[config.mk]
export PLATFORM = ihp-sg13g2
export DESIGN_NAME = reset_sequencer
export DESIGN_NICKNAME = d
export VERILOG_FILES = /design/src/rtl/reset_pkg.sv /design/src/rtl/sync_2ff.sv /design/src/rtl/reset_sequencer.sv
export SDC_FILE = /design/constraint.sdc
export NUM_CORES = 1
export LEC_CHECK = 0
export CAP_MARGIN = 20
export CORE_MARGIN = 18
export CORE_UTILIZATION = 40
export CTS_BUF_LIST = sg13g2_buf_4
export CTS_CLUSTER_DIAMETER = 40
export DETAILED_ROUTE_END_ITERATION = 12
export DONT_BUFFER_PORTS = 1
export PLACE_DENSITY = 0.57
export SLEW_MARGIN = 40
export SYNTH_ARGS = -nofsm -noshare
export SYNTH_HDL_FRONTEND = slang
export SYNTH_SLANG_ARGS = --single-unit
[constraint.sdc]
create_clock -name i_clk -period 2.72 [get_ports i_clk]
set_input_delay 0.136 -clock i_clk [delete_from_list [all_inputs] [get_ports i_clk]]
set_output_delay 0.136 -clock i_clk [all_outputs]
set_load 0.01 [all_outputs]
[src/rtl/reset_pkg.sv]
// reset_pkg: shared state codes and elaboration helpers for the reset sequencer.
//   state_e : FSM state encoding, also the code map driven on o_state
//   max3    : largest of three values, used to size the shared counter
package reset_pkg;

    typedef enum logic [2:0] {
        ST_HOLD      = 3'd0,
        ST_WAIT_LOCK = 3'd1,
        ST_RELEASE   = 3'd2,
        ST_RUN       = 3'd3,
        ST_FAULT     = 3'd4
    } state_e;

    function automatic int max3(input int a, input int b, input int c);
        int m;
        m = (a > b) ? a : b;
        return (m > c) ? m : c;
    endfunction

endpackage

[src/rtl/sync_2ff.sv]
// sync_2ff: two-flop synchronizer for a single asynchronous status bit.
//   i_clk   : destination clock
//   i_arstn : asynchronous active-low reset, clears both flops
//   i_d     : asynchronous input bit
//   o_q     : synchronized output, two clocks of latency
module sync_2ff (
    input  logic i_clk,
    input  logic i_arstn,
    input  logic i_d,
    output logic o_q
);

    logic meta_q;
    logic sync_q;

    always_ff @(posedge i_clk or negedge i_arstn) begin
        if (!i_arstn) begin
            meta_q <= 1'b0;
            sync_q <= 1'b0;
        end else begin
            meta_q <= i_d;
            sync_q <= meta_q;
        end
    end

    assign o_q = sync_q;

endmodule

[src/rtl/reset_sequencer.sv]
// reset_sequencer: holds reset, waits for clock lock, then releases reset domains one by one.
//   i_clk    : single clock, all logic in this domain
//   i_arstn  : asynchronous active-low reset
//   i_locked : asynchronous PLL/clock-ready status, active-high
//   i_sw_rst : synchronous level-sensitive software reset request
//   o_rst_n  : per-stage active-low resets, bit 0 released first
//   o_done   : every stage released, system running
//   o_fault  : lock did not arrive within LOCK_TIMEOUT clocks
//   o_state  : current FSM state code (see reset_pkg::state_e)
module reset_sequencer
    import reset_pkg::*;
#(
    parameter int NUM_STAGE    = 4,
    parameter int HOLD_CYCLES  = 16,
    parameter int STAGE_DELAY  = 32,
    parameter int LOCK_TIMEOUT = 4096
) (
    input  logic                 i_clk,
    input  logic                 i_arstn,
    input  logic                 i_locked,
    input  logic                 i_sw_rst,
    output logic [NUM_STAGE-1:0] o_rst_n,
    output logic                 o_done,
    output logic                 o_fault,
    output logic [2:0]           o_state
);

    localparam int CW = $clog2(max3(HOLD_CYCLES, STAGE_DELAY, LOCK_TIMEOUT) + 1);
    localparam int IW = $clog2(NUM_STAGE + 1);

    localparam logic [CW-1:0] HOLD_LAST  = CW'(HOLD_CYCLES - 1);
    localparam logic [CW-1:0] STAGE_LAST = CW'(STAGE_DELAY - 1);
    localparam logic [CW-1:0] LOCK_LAST  = CW'(LOCK_TIMEOUT - 1);
    localparam logic [IW-1:0] ALL_STAGES = IW'(NUM_STAGE);

    logic lock_s;

    state_e               state_q, state_d;
    logic [CW-1:0]        cnt_q, cnt_d;
    logic [IW-1:0]        idx_q, idx_d;
    logic [NUM_STAGE-1:0] rst_q, rst_d;
    logic                 done_q, done_d;
    logic                 fault_q, fault_d;
    logic                 abort;

    sync_2ff u_lock_sync (
        .i_clk   (i_clk),
        .i_arstn (i_arstn),
        .i_d     (i_locked),
        .o_q     (lock_s)
    );

    // Return to HOLD: software request from any post-hold state, lock loss only
    // once release has started (in WAIT_LOCK a missing lock feeds the timeout).
    assign abort = (i_sw_rst && state_q != ST_HOLD) ||
                   (!lock_s && (state_q == ST_RELEASE || state_q == ST_RUN));

    always_comb begin
        state_d = state_q;
        cnt_d   = cnt_q + CW'(1);
        idx_d   = idx_q;
        case (state_q)
            ST_HOLD: begin
                idx_d = '0;
                if (i_sw_rst) begin
                    cnt_d = '0;
                end else if (cnt_q == HOLD_LAST) begin
                    state_d = ST_WAIT_LOCK;
                    cnt_d   = '0;
                end
            end
            ST_WAIT_LOCK: begin
                if (lock_s) begin
                    state_d = ST_RELEASE;
                    cnt_d   = '0;
                    idx_d   = IW'(1);
                end else if (cnt_q == LOCK_LAST) begin
                    state_d = ST_FAULT;
                    cnt_d   = '0;
                end
            end
            ST_RELEASE: begin
                if (cnt_q == STAGE_LAST) begin
                    cnt_d = '0;
                    if (idx_q == ALL_STAGES) state_d = ST_RUN;
                    else idx_d = idx_q + IW'(1);
                end
            end
            ST_RUN:   cnt_d = '0;
            ST_FAULT: cnt_d = '0;
            default: begin
                state_d = ST_HOLD;
                cnt_d   = '0;
                idx_d   = '0;
            end
        endcase
        if (abort) begin
            state_d = ST_HOLD;
            cnt_d   = '0;
            idx_d   = '0;
        end
        // Stage k is out of reset once idx has passed it; idx only grows in RELEASE.
        for (int i = 0; i < NUM_STAGE; i++) begin
            rst_d[i] = (state_d == ST_RELEASE || state_d == ST_RUN) && (i < int'(idx_d));
        end
        done_d  = (state_d == ST_RUN);
        fault_d = (state_d == ST_FAULT);
    end

    always_ff @(posedge i_clk or negedge i_arstn) begin
        if (!i_arstn) begin
            state_q <= ST_HOLD;
            cnt_q   <= '0;
            idx_q   <= '0;
            rst_q   <= '0;
            done_q  <= 1'b0;
            fault_q <= 1'b0;
        end else begin
            state_q <= state_d;
            cnt_q   <= cnt_d;
            idx_q   <= idx_d;
            rst_q   <= rst_d;
            done_q  <= done_d;
            fault_q <= fault_d;
        end
    end

    assign o_rst_n = rst_q;
    assign o_done  = done_q;
    assign o_fault = fault_q;
    assign o_state = state_q;

endmodule
Word level (Yosys, flattened, before mapping)
Cells that the tools add are included. W data, S select, Z words.

Register bits: 27. Word-level logic and storage cells: 58. Input bits: 4. Output and inout port bits: 9.

$add $sub $neg: 2. Eq/ne operators: 11. Mux-type cells: 20. Order comparisons: 4. Reduce and logical (&&, ||, !) cells: 13.

Operator list (count): $mux W13 (6); $pmux W13 S3 (1); $mux W3 (11); $add A13 B1 Y13 const B (1); $eq A13 B12 Y1 const B (1); $eq A13 B4 Y1 const B (1); $eq A13 B5 Y1 const B (1); $eq A3 B2 Y1 const B (4); $pmux W3 S4 (1); $eq A3 B3 Y1 const B (3); $pmux W3 S3 (1); $logic_and A1 B1 Y1 (6); $lt A1 B3 Y1 const A (2); $lt A2 B3 Y1 const A (2); $add A3 B1 Y3 const B (1); $eq A3 B1 Y1 const B (1); $logic_not A3 Y1 (1); $logic_or A1 B1 Y1 (3); $reduce_bool A3 Y1 (1); $reduce_or A2 Y1 (1); $logic_not A1 Y1 (1).

Longest topological paths before layout
Gate-level depths: netlist of run 1.

Word-level depth: 8. Depth in mapped cells: 7.

Modules after synthesis
A second synthesis of run 1 with hierarchy kept.

Cells, all modules: 158. Area, all modules: 2536.4 sq um.

By module, submodules not included: reset_sequencer (area each 2438.4 sq um, cells an instance 156, times used 1); sync_2ff (area each 98.0 sq um, cells an instance 2, times used 1).

Least setup slack after synthesis of run 1
OpenSTA, ideal clock, no wires.

Kind: register -> register. Start point: reg cnt_q[1]. End point: reg cnt_q[12]. Stages on the path, launching flop included: 7. Clock period less this slack: 1.263 ns. Library setup time: 0.125 ns. Path slack: 1.457 ns. Arrival time: 1.138 ns. Cell sequence: dfrbpq_1 > and4_2 > nand4_1 > nor3_2 > nand3_1 > or3_1 > a21oi_2.

Cells in the longest elaborated chain, start to end: 5. Elaborated cells between the ends (all ways): 11.

Ends and longest elaborated chain: from (decl) (RTL line reset_sequencer.sv:39) `logic [CW-1:0] cnt_q, cnt_d;`; from (signal assigned) (RTL line reset_sequencer.sv:120) `cnt_q <= cnt_d;`; $add A13 B1 Y13 (tied with other cells) (RTL line reset_sequencer.sv:60) `cnt_d = cnt_q + CW'(1);`; $mux W13, on equally long branches (RTL line reset_sequencer.sv:77, reset_sequencer.sv:67); $mux W13, on equally long branches (RTL line reset_sequencer.sv:73, reset_sequencer.sv:65); $pmux W13 S3 * (RTL line reset_sequencer.sv:62) `case (state_q)`; $mux W13 * (RTL line reset_sequencer.sv:97) `if (abort) begin`; named net cnt_d[12] (RTL line reset_sequencer.sv:39).

The timed path passes the listed nets; every way through them passes the cells marked *.

Worst setup path after layout of run 1
Start point: reg cnt_q[0]. End point: reg cnt_q[12].

The elaborated chain is that of the path after synthesis.

==> results.json, run 1 <==
{
  "viasPerCell": 6.56,
  "fin_tns_setup_ns": 0,
  "wl_metal2_mm": 1.97,
  "ys_types": 26,
  "fp.dieArea_mm2": 0.0131,
  "drtIter0Drc": 65,
  "use_metal3": 0.0663,
  "cts_inserted_buffers": 5,
  "r2r_slack_ns": 1.28,
  "drv_fanout": 0,
  "ys_seq_area_frac": 0.519,
  "netlist_area_mm2": 0.00246,
  "pwr_density_cell_mw_per_mm2": 268,
  "drive_gt1_frac": 0.0625,
  "track_usage": 0.0437,
  "nets": 164,
  "synth_nets": 156,
  "wl_metal3_mm": 1.62,
  "hp-class": "in2async",
  "cts_sinks": 26,
  "antenna_found_initial": 0,
  "syn_avg_cell_area_um2": 16.2,
  "max_cap_viol_count": 0,
  "outcome": "completed",
  "hold_violations": 0,
  "grt_pass1_wl_mm": 6.17,
  "setup_viol": 0,
  "grt_use_metal2": 0.114,
  "ant_nets": 0,
  "clockBufferDepth": 2,
  "io_buffers": 0,
  "grt_max_degree": 27,
  "h-tree-depth": 2,
  "hpwl_mm": 2.72,
  "tapCellCount": 0,
  "ys_ff_latch": 26,
  "grt_setup_unrepaired": "no",
  "via_count": 1049,
  "wire_per_inst_um": 23.1,
  "cp_max_fo": 6,
  "ys.flop_type": "dfrbpq_1",
  "fmax_ghz": 0.694,
  "crit_type": "reg2reg",
  "cp-end-kind": "flop",
  "fin_skew_ns": 0.00681,
  "critPathRequiredTime_ns": 2.79,
  "gp_congestion": 0.439,
  "stdcell_count": 160,
  "grt.busiest_layer": "Metal2",
  "cts_tree": "done",
  "critPathLaunchType": "flop",
  "tightest_slew_ns": 0.298,
  "grt_pass1_vias": 1030,
  "grt_remaining_overflow": 0,
  "fp.dieW_um": 114,
  "grtUsagemetal4": 0,
  "synth_warnings": 1,
  "metal4RoutedLength_um": 105,
  "max_stage_delay_ns": 0.29,
  "start_util": 0.418,
  "first_pass_iters": 4,
  "syn-instance-count": 152,
  "worstPathCellList": "and4_2 -> nand4_1 -> nor3_2 -> nand3_1 -> or3_1 -> a21oi_2",
  "placedCellCount": 151,
  "maxSlewViolCount": 0,
  "core_mm2": 0.00588,
  "pin_count": 13,
  "n_antenna_cell": 0,
  "clk-insertion-delay-late_ns": 0.20,
  "rows": 20,
  "slew_headroom": 0.881,
  "clkTransAtPathRegs_ns": 0.05,
  "postCtsSetupRepairBufs": 0,
  "area_growth_pct": 4.43,
  "fin_crit_ns": 1.44,
  "clockRootBuffer": "buf_4",
  "arrival_ns": 1.51,
  "fin_crit_sh": 0.530,
  "cp_slowest_cell": "nand4_1",
  "wl_mm": 3.69,
  "die_h_um": 114,
  "p_leak_nw": 218,
  "peakVddDrop_v": 0.00152,
  "drcViolationCount": 0
}
[cells in the final DEF (no fill, tap or decap), types with 2 or more instances in the layout]
cell type / instances
a21oi_1: 6
a22oi_1: 5
and2_1: 6
buf_1: 3
buf_4: 5
dfrbpq_1: 26
dlygate4sd3_1: 2
inv_1: 13
nand2_1: 11
nand2b_1: 3
nand3_1: 8
nand4_1: 6
nor2_1: 26
nor2b_1: 4
nor3_1: 6
nor4_2: 2
o21ai_1: 7
or3_1: 3
or4_1: 2
xnor2_1: 4
xor2_1: 5
[cell families after synthesis]
logic type      share of synthesized area
flops                               0.519
buf+inv                            0.0362
compound gates                     0.0812
xor+xnor                           0.0532
simple gates                        0.304
mux                               0.00739
[power breakdown]
| part | total, W | internal (W) | switching (W) |
|---|---|---|---|
| registers | 0.000524 | 0.000520 | 0.00000402 |
| clock network | 0.000152 | 0.0000702 | 0.0000817 |
| logic | 0.0000109 | 0.00000545 | 0.00000542 |
| total | 0.000687 | 0.000596 | 0.0000911 |
[timing repair]
action                    4_1_cts  5_1_grt
hold endpoints to repair        2        0
hold buffers                    2        0
resized for setup               0        0
[routing by layer]
layer / up-vias / part of all wire
Metal1: 552 / -
Metal2: 482 / 0.53
Metal3: 15 / 0.44
Metal4: 0 / 0.028
Metal5: - / 0
[worst paths after layout]
kind | from | endpoint | cells after the start
max | cnt_q[0]$_DFF_PN0_ | cnt_q[12]$_DFF_PN0_ | 6
min | i_arstn | cnt_q[4]$_DFF_PN0_ | 0
max reg2reg | cnt_q[0]$_DFF_PN0_ | cnt_q[12]$_DFF_PN0_ | 6
min reg2reg | u_lock_sync.meta_q$_DFF_PN0_ | u_lock_sync.o_q$_DFF_PN0_ | 0
max in group asynchronous | i_arstn | idx_q[0]$_DFF_PN0_ | 0
min in group i_clk | i_sw_rst | o_done$_DFF_PN0_ | 3
[critical path: cells and delay by family (launching register included)]
| family | cells | cell delay (ns) |
|---|---|---|
| AND/OR/NAND/NOR | 5 | 0.99 |
| flip-flops | 1 | 0.25 |
| AO/OA/AOI/OAI | 1 | 0.07 |
[per-stage QoR]
step | util | worst slack [ns] | hold WS [ns] | power (W) | instance area [um^2]
after global routing | 0.436 | 1.17 | 0.0228 | 0.000709 | 2570
after CTS | 0.436 | 1.29 | 0.0432 | 0.000692 | 2570
after floorplan | - | 1.46 | 0.168 | 0.000537 | 2460
after detailed placement | 0.417 | 1.31 | 0.169 | 0.000540 | 2450
after global placement | 0.417 | 1.34 | 0.169 | 0.000539 | 2450
final | 0.436 | 1.28 | 0.0327 | 0.000687 | 2570
[cell usage after synthesis (all sizes together), types with 4 or more instances]
master / n / area share
dfrbpq: 26 / 0.52
nor2: 26 / 0.077
inv: 11 / 0.024
nand2: 11 / 0.032
nand3: 8 / 0.030
a21oi: 7 / 0.028
nor3: 7 / 0.029
o21ai: 7 / 0.026
and2: 6 / 0.022
nand4: 6 / 0.027
a22oi: 5 / 0.022
xor2: 5 / 0.030
buf: 4 / 0.012
nor2b: 4 / 0.015
xnor2: 4 / 0.024
[registers in the layout (all words and copies together) (netlist names)]
signal	flops
idx_q	3
o_state	2
u_lock_sync.meta_q	1
o_fault	1
cnt_q	13
o_rst_n	4
o_done	1
u_lock_sync.o_q	1
[cell type report]
type                            instances  area [um^2]
Clock buffer                            5         72.6
Clock inverter                          2         10.9
Fill cell                             348         3310
Inverter                               11         59.9
Multi-Input combinational cell        111         1090
Sequential cell                        26         1270
Timing Repair Buffer                    5         54.4
No activity file was read; power rests on OpenSTA's default activity.
==> run 2, diff against run 1 <==
Settings changed: PLACE_DENSITY 0.57 to 0.59.
Clock period 2.72 ns to 1.3 ns, I/O delays scaled along.
==> run 2 against run 1 <==
Global-route usage grew 0.097 points; sequential power grew 110%; core utilization grew 3.8 points; sequential share of layout area shrank 4.0 points; fmax grew 16%; combinational power grew to 4.4 times the previous value; critical path type unchanged; first-iteration DRC count grew 9.2%; power grew 110%; register-to-register slack lost 1.2 ns; non-clock buffer count grew 28; wire length grew 9.6%.
==> results.json, run 2 (same netlist as run 1, synthesis figures left out) <==
{
  "outcome": "completed",
  "n_antenna_cell": 0,
  "placed_area_mm2": 0.00258,
  "layout_common_cells": "dfrbpq_1, buf_1, nor2_1, inv_1, nand2_1",
  "max_cap_viol_count": 0,
  "ant_nets": 0,
  "grt_pass1_vias": 1159,
  "critPathLaunchType": "flop",
  "nets": 192,
  "cts_sinks": 26,
  "cp_top_family": "simple AND/OR/NAND/NOR gates",
  "power_switching_w": 0.000197,
  "peakVddDrop_v": 0.00468,
  "start_util": 0.418,
  "clockRootBuffer": "buf_4",
  "internal-power_w": 0.00125,
  "rows": 20,
  "p_sw_frac": 0.136,
  "p_comb_frac": 0.033,
  "hold_violations": 0,
  "cts_tree": "done",
  "reg2reg_from": "cnt_q[3]$_DFF_PN0_",
  "viasPerCell": 6.12,
  "worstPathCellList": "and4_2 -> nand4_1 -> buf_2 -> buf_1 -> nor2_2 -> a22oi_1 -> o21ai_1 -> and2_1",
  "grt_pass1_wl_mm": 6.52,
  "first_pass_iters": 4,
  "core_mm2": 0.00588,
  "clkTransAtPathRegs_ns": 0.05,
  "worstHoldStart": "i_sw_rst",
  "gp_congestion": 0.489,
  "max_stage_delay_ns": 0.21,
  "drtIter0Drc": 71,
  "track_usage": 0.0447,
  "slew_headroom": 0.904,
  "fin_skew_ns": 0.00384,
  "h-tree-depth": 2,
  "pin_count": 13,
  "largest_reg_flops": 13,
  "antenna_found_initial": 0,
  "drive_gt1_frac": 0.0798,
  "crit_type": "reg2reg",
  "drcViolationCount": 0,
  "fp.dieArea_mm2": 0.0131,
  "p_seq_frac": 0.752,
  "die_h_um": 114,
  "wire_per_inst_um": 21.5,
  "arrival_ns": 1.32,
  "drv_fanout": 0,
  "clk-insertion-delay-late_ns": 0.19,
  "tightest_slew_ns": 0.240,
  "fin_crit_sh": 0.955,
  "pwr_density_cell_mw_per_mm2": 520,
  "fill_cells": 360,
  "regMostFlops": "cnt_q",
  "area_growth_pct": 13.5,
  "hpwl_mm": 2.95,
  "fp.dieW_um": 114,
  "hold-worst-slack_ns": 0.0584,
  "setup_viol": 0,
  "cts_inserted_buffers": 5,
  "cp-end-kind": "flop",
  "clock_power_share": 0.215,
  "maxSlewViolCount": 0,
  "cp_slowest_cell": "and4_2",
  "design_area_mm2": 0.00279,
  "fin_crit_ns": 1.24,
  "grt_max_degree": 27,
  "crit_buf_inv": 2,
  "wl_mm": 4.05,
  "placedCellCount": 168,
  "stdcell_count": 188,
  "cp_max_fo": 5,
  "clockBufferDepth": 2,
  "critPathRequiredTime_ns": 1.38,
  "grt_setup_unrepaired": "yes",
  "p_leak_nw": 202,
  "hp-class": "in2reg",
  "fmax_ghz": 0.806,
  "tapCellCount": 0,
  "crit_start": "cnt_q[3]$_DFF_PN0_",
  "via_count": 1150,
  "grt_remaining_overflow": 0,
  "utilization": 0.474,
  "io_buffers": 0
}
==> run 2: power by group through the flow <==
stage / combinational [W] / sequential [W] / clock, W
2_1_floorplan: 0.0000155 / 0.00111 / 0
3_3_place_gp: 0.0000261 / 0.00111 / 0
3_5_place_dp: 0.0000258 / 0.00111 / 0
4_1_cts: 0.0000421 / 0.00109 / 0.000324
5_1_grt: 0.0000531 / 0.00109 / 0.000353
6_report: 0.0000477 / 0.00109 / 0.000312
==> run 2: worst paths after layout <==
path                                        endpoint  slack (ns)  cells past startpoint
max                             o_rst_n[2]$_DFF_PN0_        0.06                      8
min                                 o_done$_DFF_PN0_        0.06                      3
max reg2reg                     o_rst_n[2]$_DFF_PN0_        0.06                      8
min reg2reg                u_lock_sync.o_q$_DFF_PN0_        0.20                      0
max in group asynchronous         cnt_q[0]$_DFF_PN0_        0.52                      3
min in group asynchronous         cnt_q[6]$_DFF_PN0_        0.65                      3
==> run 2: final cells by class <==
class,instances,area [um^2],area share
sequential,26,1270,0.457
multi-input combinational,111,1100,0.394
timing repair buffer,33,274,0.0982
clock buffer,5,72.6,0.0260
inverter,11,59.9,0.0215
clock inverter,2,10.9,0.00390
==> run 2: worst min-delay path: stages <==
cell	delay, ns
nor2_1	0.04
nand3b_1	0.07
nor2_1	0.04
==> run 2: timing repair <==
| item | CTS | global route |
|---|---|---|
| setup endpoints to repair | 0 | 6 |
| endpoints found under the hold margin | 28 | 0 |
| resized for setup | 0 | 2 |
| hold buffers | 3 | 0 |
| setup buffers | 0 | 5 |
==> run 2: metal layers <==
metal	vias up	track usage	wire length, um
Metal5	-	0	0
Metal4	0	0	74
Metal3	17	0.0765	1950
Metal2	520	0.105	2020
Metal1	613	-	-
==> run 2: metrics by stage <==
step           power [W]  setup WS, ns  TNS, ns
6_report         0.00145        0.0587        0
5_1_grt          0.00150       -0.0336  -0.0590
4_1_cts          0.00146        0.0408        0
3_5_place_dp     0.00113        0.0612        0
3_3_place_gp     0.00113        0.0607        0
2_1_floorplan    0.00112        0.0372        0
